File: src/rtl/phase_seq_if.sv
// Bundle of the phase-control side and the step-engine side of phase_seq.
// The master modport is the sequencer; the slave modport is its environment.
interface phase_seq_if #(
  parameter int N = 4,
  parameter int L = 8,
  parameter int K = 16
) ();
  localparam int BW = $clog2(K / N + 1);
  localparam int RW = $clog2(L * K / N + 2 * N + 1);

  logic          start;
  logic          abort;
  logic [BW-1:0] start_block;
  logic [BW-1:0] end_block;
  logic          busy;
  logic          done;
  logic          fail;
  logic [BW-1:0] steps_done;

  logic          step_start;
  logic          step_done;
  logic          step_fail;
  logic [BW-1:0] col_block;
  logic [RW-1:0] first_pass_rows;
  logic          functionA;

  modport master (
    input  start, abort, start_block, end_block, step_done, step_fail,
    output busy, done, fail, steps_done, step_start, col_block,
           first_pass_rows, functionA
  );

  modport slave (
    output start, abort, start_block, end_block, step_done, step_fail,
    input  busy, done, fail, steps_done, step_start, col_block,
           first_pass_rows, functionA
  );
endinterface

File: src/rtl/phase_seq.sv
// Phase controller for the single-pass GF(x) systemizer: walks the step engine
// over the column-block window [start_block, end_block] with a per-step watchdog.
module phase_seq #(
  parameter int N       = 4,
  parameter int L       = 8,
  parameter int K       = 16,
  parameter int TIMEOUT = 0
) (
  input  logic           clk,
  input  logic           rst,
  phase_seq_if.master    bus
);
  localparam int BW = $clog2(K / N + 1);
  localparam int RW = $clog2(L * K / N + 2 * N + 1);
  localparam int TW = $clog2(TIMEOUT + 2);

  localparam logic [BW-1:0] NBLK    = BW'(K / N);
  localparam logic [RW-1:0] L_RW    = RW'(L);
  localparam logic [RW-1:0] N_RW    = RW'(N);
  localparam logic [TW-1:0] WD_LAST = TW'((TIMEOUT > 0) ? TIMEOUT - 1 : 0);
  localparam logic [TW-1:0] WD_MAX  = TW'(TIMEOUT);

  typedef enum logic {IDLE, WAIT} state_t;

  state_t        state_q, state_d;
  logic [BW-1:0] col_q, col_d;
  logic [BW-1:0] end_q, end_d;
  logic [BW-1:0] steps_q, steps_d;
  logic [RW-1:0] fpr_q, fpr_d;
  logic          fa_q, fa_d;
  logic          fail_q, fail_d;
  logic          done_q, done_d;
  logic          sstart_q, sstart_d;
  logic [TW-1:0] wd_q, wd_d;

  logic          window_ok;
  logic [RW-1:0] fpr_calc;

  assign window_ok = (bus.start_block <= bus.end_block) && (bus.end_block < NBLK);
  // L*sb + L never falls below N*sb for a legal window, so the subtraction stays positive.
  assign fpr_calc  = L_RW * RW'(bus.start_block) + L_RW - N_RW * RW'(bus.start_block);

  // NOTE: every next-state value gets a default first so no path can infer a latch.
  always_comb begin
    state_d  = state_q;
    col_d    = col_q;
    end_d    = end_q;
    steps_d  = steps_q;
    fpr_d    = fpr_q;
    fa_d     = fa_q;
    fail_d   = fail_q;
    wd_d     = wd_q;
    done_d   = 1'b0;
    sstart_d = 1'b0;

    case (state_q)
      IDLE: begin
        if (bus.start && !bus.abort) begin
          if (window_ok) begin
            state_d  = WAIT;
            col_d    = bus.start_block;
            end_d    = bus.end_block;
            steps_d  = '0;
            fpr_d    = fpr_calc;
            fa_d     = 1'b1;
            fail_d   = 1'b0;
            sstart_d = 1'b1;
            wd_d     = '0;
          end else begin
            fail_d = 1'b1;
          end
        end
      end
      WAIT: begin
        if (bus.abort) begin
          state_d = IDLE;
        end else if (bus.step_done) begin
          steps_d = steps_q + BW'(1);
          fa_d    = 1'b0;
          if (bus.step_fail) begin
            fail_d  = 1'b1;
            state_d = IDLE;
          end else if (col_q == end_q) begin
            done_d  = 1'b1;
            state_d = IDLE;
          end else begin
            col_d    = col_q + BW'(1);
            sstart_d = 1'b1;
            wd_d     = '0;
          end
        end else if (TIMEOUT > 0) begin
          // The counter parks at TIMEOUT once it fires and never wraps.
          if (wd_q >= WD_LAST) begin
            wd_d    = WD_MAX;
            fail_d  = 1'b1;
            state_d = IDLE;
          end else begin
            wd_d = wd_q + TW'(1);
          end
        end
      end
    endcase
  end

  // NOTE: sequential state uses non-blocking assignments so all registers update together.
  always_ff @(posedge clk or negedge rst) begin
    if (!rst) begin
      state_q  <= IDLE;
      col_q    <= '0;
      end_q    <= '0;
      steps_q  <= '0;
      fpr_q    <= '0;
      fa_q     <= 1'b0;
      fail_q   <= 1'b0;
      done_q   <= 1'b0;
      sstart_q <= 1'b0;
      wd_q     <= '0;
    end else begin
      state_q  <= state_d;
      col_q    <= col_d;
      end_q    <= end_d;
      steps_q  <= steps_d;
      fpr_q    <= fpr_d;
      fa_q     <= fa_d;
      fail_q   <= fail_d;
      done_q   <= done_d;
      sstart_q <= sstart_d;
      wd_q     <= wd_d;
    end
  end

  assign bus.busy            = (state_q == WAIT);
  assign bus.done            = done_q;
  assign bus.fail            = fail_q;
  assign bus.steps_done      = steps_q;
  assign bus.step_start      = sstart_q;
  assign bus.col_block       = col_q;
  assign bus.first_pass_rows = fpr_q;
  assign bus.functionA       = fa_q;
endmodule
File: src/flat_wrapper.sv
// flat-port wrapper written by rule: the top's interface ports become plain ports
module phase_seq_flat 
#(
  parameter int N       = 4,
  parameter int L       = 8,
  parameter int K       = 16,
  parameter int TIMEOUT = 0
)
  (clk, rst, bus_start, bus_abort, bus_start_block, bus_end_block, bus_step_done, bus_step_fail, bus_busy, bus_done, bus_fail, bus_steps_done, bus_step_start, bus_col_block, bus_first_pass_rows, bus_functionA);
  phase_seq_if #(.N(N), .L(L), .K(K)) bus_i ();
  input  logic clk;
  input  logic rst;
  input wire logic [$bits(bus_i.start)-1:0] bus_start;
  input wire logic [$bits(bus_i.abort)-1:0] bus_abort;
  input wire logic [$bits(bus_i.start_block)-1:0] bus_start_block;
  input wire logic [$bits(bus_i.end_block)-1:0] bus_end_block;
  input wire logic [$bits(bus_i.step_done)-1:0] bus_step_done;
  input wire logic [$bits(bus_i.step_fail)-1:0] bus_step_fail;
  output wire logic [$bits(bus_i.busy)-1:0] bus_busy;
  output wire logic [$bits(bus_i.done)-1:0] bus_done;
  output wire logic [$bits(bus_i.fail)-1:0] bus_fail;
  output wire logic [$bits(bus_i.steps_done)-1:0] bus_steps_done;
  output wire logic [$bits(bus_i.step_start)-1:0] bus_step_start;
  output wire logic [$bits(bus_i.col_block)-1:0] bus_col_block;
  output wire logic [$bits(bus_i.first_pass_rows)-1:0] bus_first_pass_rows;
  output wire logic [$bits(bus_i.functionA)-1:0] bus_functionA;
  assign bus_i.start = bus_start;
  assign bus_i.abort = bus_abort;
  assign bus_i.start_block = bus_start_block;
  assign bus_i.end_block = bus_end_block;
  assign bus_i.step_done = bus_step_done;
  assign bus_i.step_fail = bus_step_fail;
  assign bus_busy = bus_i.busy;
  assign bus_done = bus_i.done;
  assign bus_fail = bus_i.fail;
  assign bus_steps_done = bus_i.steps_done;
  assign bus_step_start = bus_i.step_start;
  assign bus_col_block = bus_i.col_block;
  assign bus_first_pass_rows = bus_i.first_pass_rows;
  assign bus_functionA = bus_i.functionA;
  phase_seq #(.N(N), .L(L), .K(K), .TIMEOUT(TIMEOUT)) u_core (.clk(clk), .rst(rst), .bus(bus_i));
endmodule
File: config.mk
export PLATFORM = asap7
export DESIGN_NAME = phase_seq_flat
export DESIGN_NICKNAME = d
export VERILOG_FILES = /design/src/rtl/phase_seq_if.sv /design/src/rtl/phase_seq.sv /design/src/flat_wrapper.sv
export SDC_FILE = /design/constraint.sdc
export NUM_CORES = 1
export LEC_CHECK = 0
export BUFFER_PORTS_ARGS = -buffer_cell BUFx3_ASAP7_75t_R
export CAP_MARGIN = 20
export CORE_MARGIN = 2
export CORE_UTILIZATION = 60
export CORNER = TC
export CTS_BUF_LIST = BUFx8_ASAP7_75t_R
export DETAILED_ROUTE_END_ITERATION = 10
export PLACE_DENSITY = 0.95
export SYNTH_ARGS = -nofsm -noshare
export SYNTH_HDL_FRONTEND = slang
export SYNTH_SLANG_ARGS = --single-unit
File: constraint.sdc
# times in ps, capacitances in fF
create_clock -name clk -period 590 [get_ports clk]
set_input_delay 0 -clock clk [delete_from_list [all_inputs] [get_ports clk]]
set_output_delay 0 -clock clk [all_outputs]
set_load 2 [all_outputs]
## Word level (Yosys, flattened, before mapping)

Index checks and enable logic that the tools add are counted.

| storage, ports and cells | value |
|---|---|
| input bits | 12 |
| flip-flop bits (word level) | 20 |

| operators by class | value |
|---|---|
| eq/ne operators | 8 |
| muxes and demuxes | 38 |
| add/sub/neg operators | 4 |
| reduce and logical (&&, ||, !) cells | 7 |
| bitwise logic cells | 1 |
| order comparisons | 2 |

Operators with widths:

| kind | number |
|---|---|
| 3-bit 2-to-1 mux | 10 |
| 1-bit 2-to-1 mux | 22 |
| 3-bit one-hot mux with 2 select lines | 2 |
| 2-bit != test (second input constant) | 5 |
| 1-bit one-hot mux with 2 select lines | 4 |
| 4-bit AND reduction | 2 |
| 3-bit by 1-bit adder with 3-bit output (second input constant) | 2 |
| 6-bit by 4-bit adder with 6-bit output (second input constant) | 1 |
| 6-bit AND reduction | 1 |
| 6-bit by 5-bit subtractor with 6-bit output | 1 |
| 2-bit by 1-bit != test with 1-bit output (second input constant) | 2 |
| 3-bit equality test | 1 |
| 3-bit <= comparator | 1 |
| 3-bit less-than comparator (second input constant) | 1 |
| 3-bit AND reduction | 1 |
| 1-bit logical AND | 2 |
| 1-bit logical NOT | 1 |
| 1-bit inverter | 1 |

## Depth between registers and ports, before layout

Gate-level depths: netlist (run 1).

| logic depth | value |
|---|---|
| word-level depth | 6 |
| gate-level depth with buffers | 6 |
| gate-level depth less buffers | 5 |

## Least setup slack after synthesis (run 1)

OpenSTA, ideal clock, no wires.

| path | value |
|---|---|
| kind | reg-to-reg |
| start | register u_core.col_q[2], in the netlist u_core.bus.col_block[2] |
| end | register u_core.col_q[0], in the netlist u_core.bus.col_block[0] |
| required time | 561.4 ps |
| path slack | 357.8 ps |
| arrival | 203.6 ps |
| clock period less this slack | 232.2 ps |
| cell stages (with the launch flop) | 6 |
| cells stage by stage | DFFASRHQNx1 XOR2x2 OA31x2 OR2x2 NAND2x2 AOI211x1 |

| between the ends | value |
|---|---|
| word-level cells in the longest chain between the ends | 3 |

RTL lines:

| what | RTL line | text |
|---|---|---|
| start: declaration | phase_seq.sv:26 | `logic [BW-1:0] col_q, col_d;` |
| start signal: assignment | phase_seq.sv:120 | `col_q <= col_d;` |
| 3-bit equality test | phase_seq.sv:83 | `end else if (col_q == end_q) begin` |
| 2-bit != test (no source line) | - |  |
| 6-bit AND reduction (no source line) | - |  |

No other way between the ends.
A chain may end at the register's enable or synchronous reset.

## Final worst setup path (run 1)

| path | value |
|---|---|
| start | register u_core.state_q, in the netlist u_core.bus.busy |
| end | register u_core.col_q[0], in the netlist u_core.bus.col_block[0] |

| between the ends | value |
|---|---|
| word-level cells in the longest chain between the ends | 3 |
| elaborated cells between the ends (all ways) | 9 |
| classes of those cells | eq/ne: 6; mux: 1; bitwise: 1; reduce/logical: 1 |

RTL lines:

| what | RTL line | text |
|---|---|---|
| start: declaration | phase_seq.sv:25 | `state_t state_q, state_d;` |
| start signal: assignment | phase_seq.sv:119 | `state_q <= state_d;` |
| 1-bit inverter (no source line) | - |  |
| 2-bit by 1-bit != test with 1-bit output (no source line) | - |  |
| 6-bit AND reduction (no source line) | - |  |

Several ways; a longest one is shown, not always the timed one.

==> flow_summary.yaml, run 1 <==
yosys:
  yosysMostFrequentCell: "INVx1"
  synth_common_cells: "INVx1 (19), DFFASRHQNx1 (18), AOI21x1 (6), NAND2x1 (6)"
  synth_seq_cells: 18
  syn_avg_cell_area_sq_um: 0.150
  syn_area_sq_um: 15.6
  netlist_top_cells_area: "DFFASRHQNx1 (44%), INVx1 (5.3%), AOI21x1 (4.5%)"
  ys_seq_area_share_pct: 43.8
  async_reset_ff_share_pct: 100
  yosysTopAreaCell: "DFFASRHQNx1"
  ys.flop_type: "DFFASRHQNx1"
  ys_types: 33
  synth_warnings: 1
  netlist.area_leader.share_pct: 43.8
  postSynthCellCount: 104
global_route:
  grt_pass1_wl_um: 523
  grt_overflow: 0
  grt_start_max_net_pins: 19
  grt_pass1_vias: 1106
  grt_use_total_pct: 5.05
route:
  wl_m2_um: 103
  drc: 0
  dr_wl_m3_um: 182
  vias: 1099
  firstDrtPassIters: 2
  dr.first_iter.drc_count: 18
  routed_wirelength_um: 331
  antenna_left: 0
  via_per_inst: 5.61
  post_drt_wl_per_cell_um: 1.69
  m4_wirelength_um: 32
clocking:
  cts.clk_slew.worst_paths_ps: 14
  clkSinkCount: 18
  root_buffer: "BUFx8"
  cts_setup_buffers: 0
  cts_tree: "built"
  cts_buffers: 3
  cts_resized: 0
  h-tree-depth: 1
  cts_max_path_buffers: 2
  insertion_delay_ps: 44
  cts_hold_buf: 15
worst_setup_path:
  cp-startpoint: "u_core.bus.busy"
  r2r_slack_ps: 317
  crit_fanout: 8
  endpoint: "u_core.bus.col_block[0]"
  arrival_ps: 309
  critPathCaptureType: "register"
  crit_type: "reg -> reg"
  slowest_stage: "DFFASRHQNx1"
  reg2reg_depth: 4
  worstPathRequired_ps: 626
  cp_top_family: "flip-flops"
  reg2reg_to: "u_core.bus.col_block[0]"
  slowest_delay_ps: 108
  cp.buffers_inverters: 0
  path_cells: "AND3x2 -> AO31x2 -> AND4x1 -> AOI211x1"
  reg2reg_from: "u_core.bus.busy"
  cp.depth: 4
  critPathLaunchType: "register"
die:
  start_util_pct: 63.9
  die_area_sq_um: 82.7
  ioPinCount: 29
  die_width_um: 9.10
  rows: 18
  fp.dieH_um: 9.10
  coreArea_sq_um: 24.4
power_and_ir_drop:
  ir_worst_vdd_uv: 2690
  finalPower_mw: 0.117
  leakage_nw: 15.5
  power_density_nw_per_um2: 5720
worst_hold_path:
  hp-start: "bus_start_block[0]"
  hold_depth: 4
  min_path_type: "in -> reg"
status:
  outcome: "finished clean"
placement:
  gp_congestion: 0.499
  io_buffers: 26
  dp.final_hpwl_um: 253
  place_area_sq_um: 18.9
timing:
  slew_violations: 0
  fin_crit_sh_pct: 46.2
  max_freq_mhz: 3670
  worstMarginPinSlew_ps: 122
  rsz0062_at_grt: "no"
  fin_crit_ps: 273
  tns_ps: 0
  hold_viol_final: 0
  whs_ps: 2.31
  finalClockSkew_ps: 1.33
  slew_headroom_pct: 62.0
  finalSetupViolCount: 0
final_layout:
  layout.nets: 174
  area_growth_pct: 31.7
  design_area_sq_um: 20.5
  diodes: 0
  layout-drive-gt1-share_pct: 43.8
flow_run:
  cap_viol_max_count: 0
==> registers in the layout, indices dropped and copies added, names as in the netlist <==
register,count
u_core.end_q,3
u_core.bus.fail,1
u_core.bus.steps_done,3
u_core.bus.step_start,1
u_core.bus.done,1
u_core.bus.functionA,1
u_core.bus.busy,1
u_core.bus.col_block,3
u_core.bus.first_pass_rows,4
==> cells by family (layout without fill, tap and decap cells) <==
group | count (synthesis) | after routing | synth area share, %
and+or+nand+nor | 29 | 29 | 19.6
xor gates and xnor gates | 5 | 5 | 5.14
buffers and inverters | 27 | 65 | 12.0
AOI/OAI and AO/OA | 23 | 23 | 19.0
DFF | 18 | 18 | 43.8
other | 2 | 20 | 0.561
==> placed cells by master, fill, tap and decap left out, drive strengths merged <==
master,instances
OA31,2
AOI21,6
XOR2,4
NOR3,1
OA21,5
INV,21
AO31,1
OR2,1
XNOR2,1
NAND3,1
AND2,4
AND4,2
TIEHI,18
AO21,5
TIELO,2
NOR2,3
OA221,1
NAND2,7
OR3,3
AOI211,1
DFFASRHQN,18
AND3,7
OAI21,2
BUF,44
==> per-stage QoR <==
stage	utilization, %	cells	setup slack [ps]
floorplan	-	122	358
global placement	77.5	178	326
detailed placement	77.5	178	320
CTS	84.1	196	319
global route	84.1	196	312
finish	84.1	196	317
==> how the worst min path moves through the flow <==
stage / endpoint
floorplan: u_core.bus.busy
global placement: u_core.bus.steps_done[1]
detailed placement: u_core.bus.steps_done[2]
CTS: u_core.bus.first_pass_rows[2]
global route: u_core.bus.first_pass_rows[2]
finish: u_core.bus.first_pass_rows[2]
==> layer usage <==
layer	vias to the layer above	part of all wire, %	track usage, %
M1	419	-	-
M2	586	31	9.30
M3	73	55	11.5
M4	21	9.7	1.87
M5	0	3.9	1.69
M6	0	0	0
M7	-	0	0
==> cell type report <==
type,instances,area [sq um]
Clock buffer,3,0.525
Fill cell,108,3.88
Inverter,21,1.08
Multi-Input combinational cell,57,6.81
Sequential cell,18,6.82
Tap cell,36,1.05
Tie cell,20,0.875
Timing Repair Buffer,41,3.37
==> power by group <==
| group | total (mW) | switching (mW) | internal [mW] | leakage, nW |
|---|---|---|---|---|
| clock network | 0.0282 | 0.0109 | 0.0173 | 0.716 |
| registers | 0.0463 | 0.00840 | 0.0379 | 3.11 |
| logic | 0.0429 | 0.0197 | 0.0232 | 11.7 |
==> worst register-to-register path: stages, from the launching register on <==
cell and delay (ps):
DFFASRHQNx1 108, AND3x2 62, AO31x2 42, AND4x1 39, AOI211x1 14
Note: power is estimated with default switching activity, not from simulation.
==> inputs of run 2 (changes only) <==
- CORE_UTILIZATION: 60 -> 55
- PLACE_DENSITY: 0.95 -> 0.93
- clock period: 590 -> 270 ps (I/O delays scaled with it)
==> flow_summary.yaml, run 2 (synthesized netlist as in run 1, its figures left out) <==
placement:
  io_buffers: 26
  place_inst: 184
  gp_congestion: 0.508
  dp_slack_ps: 23.6
  place_area_sq_um: 19.3
  dp.final_hpwl_um: 254
timing:
  tns_ps: 0
  max_freq_mhz: 4060
  finalSetupViolCount: 0
  rsz0062_at_grt: "no"
  finalClockSkew_ps: 1.85
  fin_crit_ps: 247
  worst_slack_ps: 23.4
  slew_headroom_pct: 75.8
  hold_viol_final: 0
  slew_violations: 0
  worstMarginPinSlew_ps: 77.3
  fin_crit_sh_pct: 91.3
power_and_ir_drop:
  ir_worst_vdd_uv: 7230
  leakage_nw: 16.3
  finalPower_mw: 0.276
  power_density_nw_per_um2: 13100
global_route:
  grt_pass1_vias: 1101
  grt_pass1_wl_um: 525
  grt_overflow: 0
  grt_start_max_net_pins: 19
  grt_use_total_pct: 4.68
clocking:
  clkSinkCount: 18
  h-tree-depth: 1
  cts_buffers: 3
  cts.clk_slew.worst_paths_ps: 14
  insertion_delay_ps: 44
  cts_tree: "built"
  cts_max_path_buffers: 2
  root_buffer: "BUFx8"
worst_setup_path:
  slowest_stage: "DFFASRHQNx1"
  worstPathRequired_ps: 308
  crit_fanout: 7
  cp.buffers_inverters: 2
  critPathLaunchType: "register"
  path_cells: "BUFx3 -> INVx11 -> AND3x4 -> AO31x2 -> AND4x1 -> AOI211x1"
  crit_type: "reg -> reg"
  cp.depth: 6
  arrival_ps: 285
  critPathCaptureType: "register"
  slowest_delay_ps: 65
  reg2reg_from: "u_core.bus.busy"
  cp-startpoint: "u_core.bus.busy"
  cp_top_family: "simple AND/OR/NAND/NOR gates"
  reg2reg_depth: 6
  r2r_slack_ps: 23
route:
  dr_wl_m3_um: 177
  firstDrtPassIters: 2
  post_drt_wl_per_cell_um: 1.63
  m4_wirelength_um: 32
  via_per_inst: 5.57
  wl_m2_um: 99
  dr.first_iter.drc_count: 6
  routed_wirelength_um: 330
  drc: 0
  vias: 1130
  antenna_left: 0
final_layout:
  largest_reg_flops: 4
  diodes: 0
  layout.nets: 178
  layout-drive-gt1-share_pct: 45.5
  final_cells: 203
  layout_commonest_cell: "BUFx3"
  design_area_sq_um: 21.1
  mostFrequentLayoutCells: "BUFx3 (30), INVx1 (19), DFFASRHQNx1 (18), TIEHIx1 (18), BUFx2 (15)"
  area_growth_pct: 35.5
die:
  ioPinCount: 29
  coreArea_sq_um: 26.9
  die_width_um: 9.32
  fp.dieH_um: 9.32
  start_util_pct: 58.0
  rows: 19
  die_area_sq_um: 86.9
worst_hold_path:
  hp-start: "bus_start_block[0]"
  min_path_type: "in -> reg"
  hold_depth: 4
flow_run:
  cap_viol_max_count: 0
status:
  outcome: "finished clean"
==> run 2: cell types whose count changed in the layout (fill, tap and decap cells not counted), sizes merged <==
cell,before,now
BUF,44,49
==> run 2: area by class of cell <==
type	instances	area [sq um]
sequential	18	6.82
clock buffer	4	0.700
tap	38	1.11
inverter	21	1.08
timing repair buffer	45	3.72
tie	20	0.875
fill	113	5.76
multi-input combinational	57	6.81
==> run 2: worst paths after layout <==
path	to
max	u_core.bus.col_block[0]
min	u_core.bus.first_pass_rows[2]
max reg2reg	u_core.bus.col_block[0]
min reg2reg	u_core.bus.functionA
max in group asynchronous	u_core.bus.functionA
min in group asynchronous	u_core.bus.step_start
==> run 2: metrics by stage <==
step / utilization, % / hold WS, ps
5_1_grt: 78.6 / 2.13
2_1_floorplan: - / -21.2
4_1_cts: 78.6 / 0.812
6_report: 78.6 / 0.378
3_3_place_gp: 71.9 / 4.14
3_5_place_dp: 71.9 / 5.01
==> run 2: routing by layer <==
metal  share of wire [%]  GRT usage (%)  up-vias
M1                     -              -      428
M2                    30           8.34      598
M3                    54           10.5       79
M4                   9.7           1.66       25
M5                   6.1           2.20        0
M6                     0              0        0
M7                     0              0        -
==> run 2: report_power, final <==
| part | internal [mW] | leakage [nW] | switching, mW |
|---|---|---|---|
| Sequential | 0.0828 | 3.11 | 0.0113 |
| Clock | 0.0501 | 0.955 | 0.0252 |
| Combinational | 0.0555 | 12.3 | 0.0508 |
==> run 2: worst reg2reg max path, delay by kind of cell (launching register included) <==
family	cells	stage delay, ps
buf+inv	2	51
compound gates	2	56
simple gates	2	70
flops	1	65
==> run 2: what timing repair did <==
item | in CTS | in global routing
hold buffers | 15 | 0
gates resized for setup | 0 | 0
setup buffers | 0 | 0
endpoints found under the setup margin | 0 | 0
hold endpoints to repair | 26 | 0
==> inputs of run 3 (changes only) <==
- CORE_MARGIN: 2 -> 1
==> flow_summary.yaml, run 3 (synthesized netlist as in run 1, its figures left out) <==
status:
  outcome: "finished clean"
timing:
  fin_crit_ps: 250
  max_freq_mhz: 4000
  slew_violations: 0
  fin_crit_sh_pct: 92.6
  finalClockSkew_ps: 1.55
  slew_headroom_pct: 76.2
  finalSetupViolCount: 0
  worstMarginPinSlew_ps: 76.3
  hold_viol_final: 0
  rsz0062_at_grt: "no"
  tns_ps: 0
die:
  start_util_pct: 57.4
  ioPinCount: 29
  coreArea_sq_um: 27.1
  die_width_um: 7.32
  fp.dieH_um: 7.32
  die_area_sq_um: 53.6
  rows: 19
clocking:
  cts_tree: "built"
  h-tree-depth: 1
  cts_setup_buffers: 0
  root_buffer: "BUFx8"
  cts.clk_slew.worst_paths_ps: 14
  cts_hold_buf: 14
  cts_buffers: 3
  cts_resized: 0
  insertion_delay_ps: 44
  clkSinkCount: 18
  cts_max_path_buffers: 2
final_layout:
  mostFrequentLayoutCells: "BUFx3 (30), INVx1 (19), DFFASRHQNx1 (18), TIEHIx1 (18), BUFx2 (14)"
  layout-drive-gt1-share_pct: 44.8
  layout.nets: 177
  area_growth_pct: 33.9
  diodes: 0
  largest_reg_flops: 4
  layout_commonest_cell: "BUFx3"
global_route:
  grt.busiest_layer: "M3"
  grt_start_max_net_pins: 19
  grt.m4_usage_pct: 2.42
  grt_overflow: 0
  grt_use_total_pct: 7.94
  grt_pass1_wl_um: 511
  grt_pass1_vias: 1137
  m3_usage_pct: 17.7
  grt.m2_usage_pct: 14.9
worst_hold_path:
  min_path_type: "in -> reg"
route:
  via_per_inst: 5.67
  firstDrtPassIters: 2
  dr.first_iter.drc_count: 15
  drc: 0
  post_drt_wl_per_cell_um: 1.55
  routed_wirelength_um: 311
  vias: 1140
  antenna_left: 0
power_and_ir_drop:
  finalPower_mw: 0.263
  ir_worst_vdd_uv: 6060
  power_density_nw_per_um2: 12600
  leakage_nw: 15.9
placement:
  gp_congestion: 0.496
  dp.final_hpwl_um: 226
  io_buffers: 26
worst_setup_path:
  critPathLaunchType: "register"
  crit_fanout: 7
  crit_type: "reg -> reg"
  arrival_ps: 274
  worstPathRequired_ps: 294
  critPathCaptureType: "register"
flow_run:
  cap_viol_max_count: 0
## run 3: critical path: stages (launching register included)
cell and delay (ps):
DFFASRHQNx1 67, BUFx3 39, INVx11 12, AND3x4 32, AO31x2 43, NAND2x2 18, AOI211x1 17
## run 3: worst paths after layout
check	start	to	slack, ps	cells after the start
min in group asynchronous	rst	u_core.end_q[0]	8	4
max reg2reg	u_core.bus.busy	u_core.bus.col_block[0]	20	6
min	bus_start_block[0]	u_core.bus.first_pass_rows[2]	2	4
min reg2reg	u_core.bus.first_pass_rows[2]	u_core.bus.first_pass_rows[2]	60	1
max	u_core.bus.busy	u_core.bus.col_block[0]	20	6
max in group asynchronous	rst	u_core.bus.steps_done[2]	241	4
## run 3: final cells by class
type                       instances  area [sq um]
clock buffer                       3         0.525
fill                             120          6.28
inverter                          21          1.08
multi-input combinational         57          6.81
sequential                        18          6.82
tap                               38          1.11
tie                               20         0.875
timing repair buffer              44          3.65
## run 3: routing by layer
metal / up-vias / part of all wire (%) / wire, um
M4: 25 / 8.7 / 27
M3: 83 / 54 / 168
M6: 0 / 0 / 0
M5: 0 / 6.1 / 19
M7: - / 0 / 0
M1: 425 / - / -
M2: 607 / 31 / 95
## run 3: power breakdown
part	switching (mW)	internal, mW
Clock	0.0239	0.0378
Sequential	0.0118	0.0828
Combinational	0.0509	0.0554
## run 3: through the flow
stage	util (%)	hold slack (ps)	area [sq um]	setup WS, ps	cells
4_1_cts	76.9	0.276	20.9	23.6	201
3_5_place_dp	71.2	4.55	19.3	23.3	184
3_3_place_gp	71.2	4.07	19.3	29.0	184
6_report	76.9	2.27	20.9	20.1	201
2_1_floorplan	-	-21.2	16.4	37.8	122
5_1_grt	76.9	3.25	20.9	15.8	201
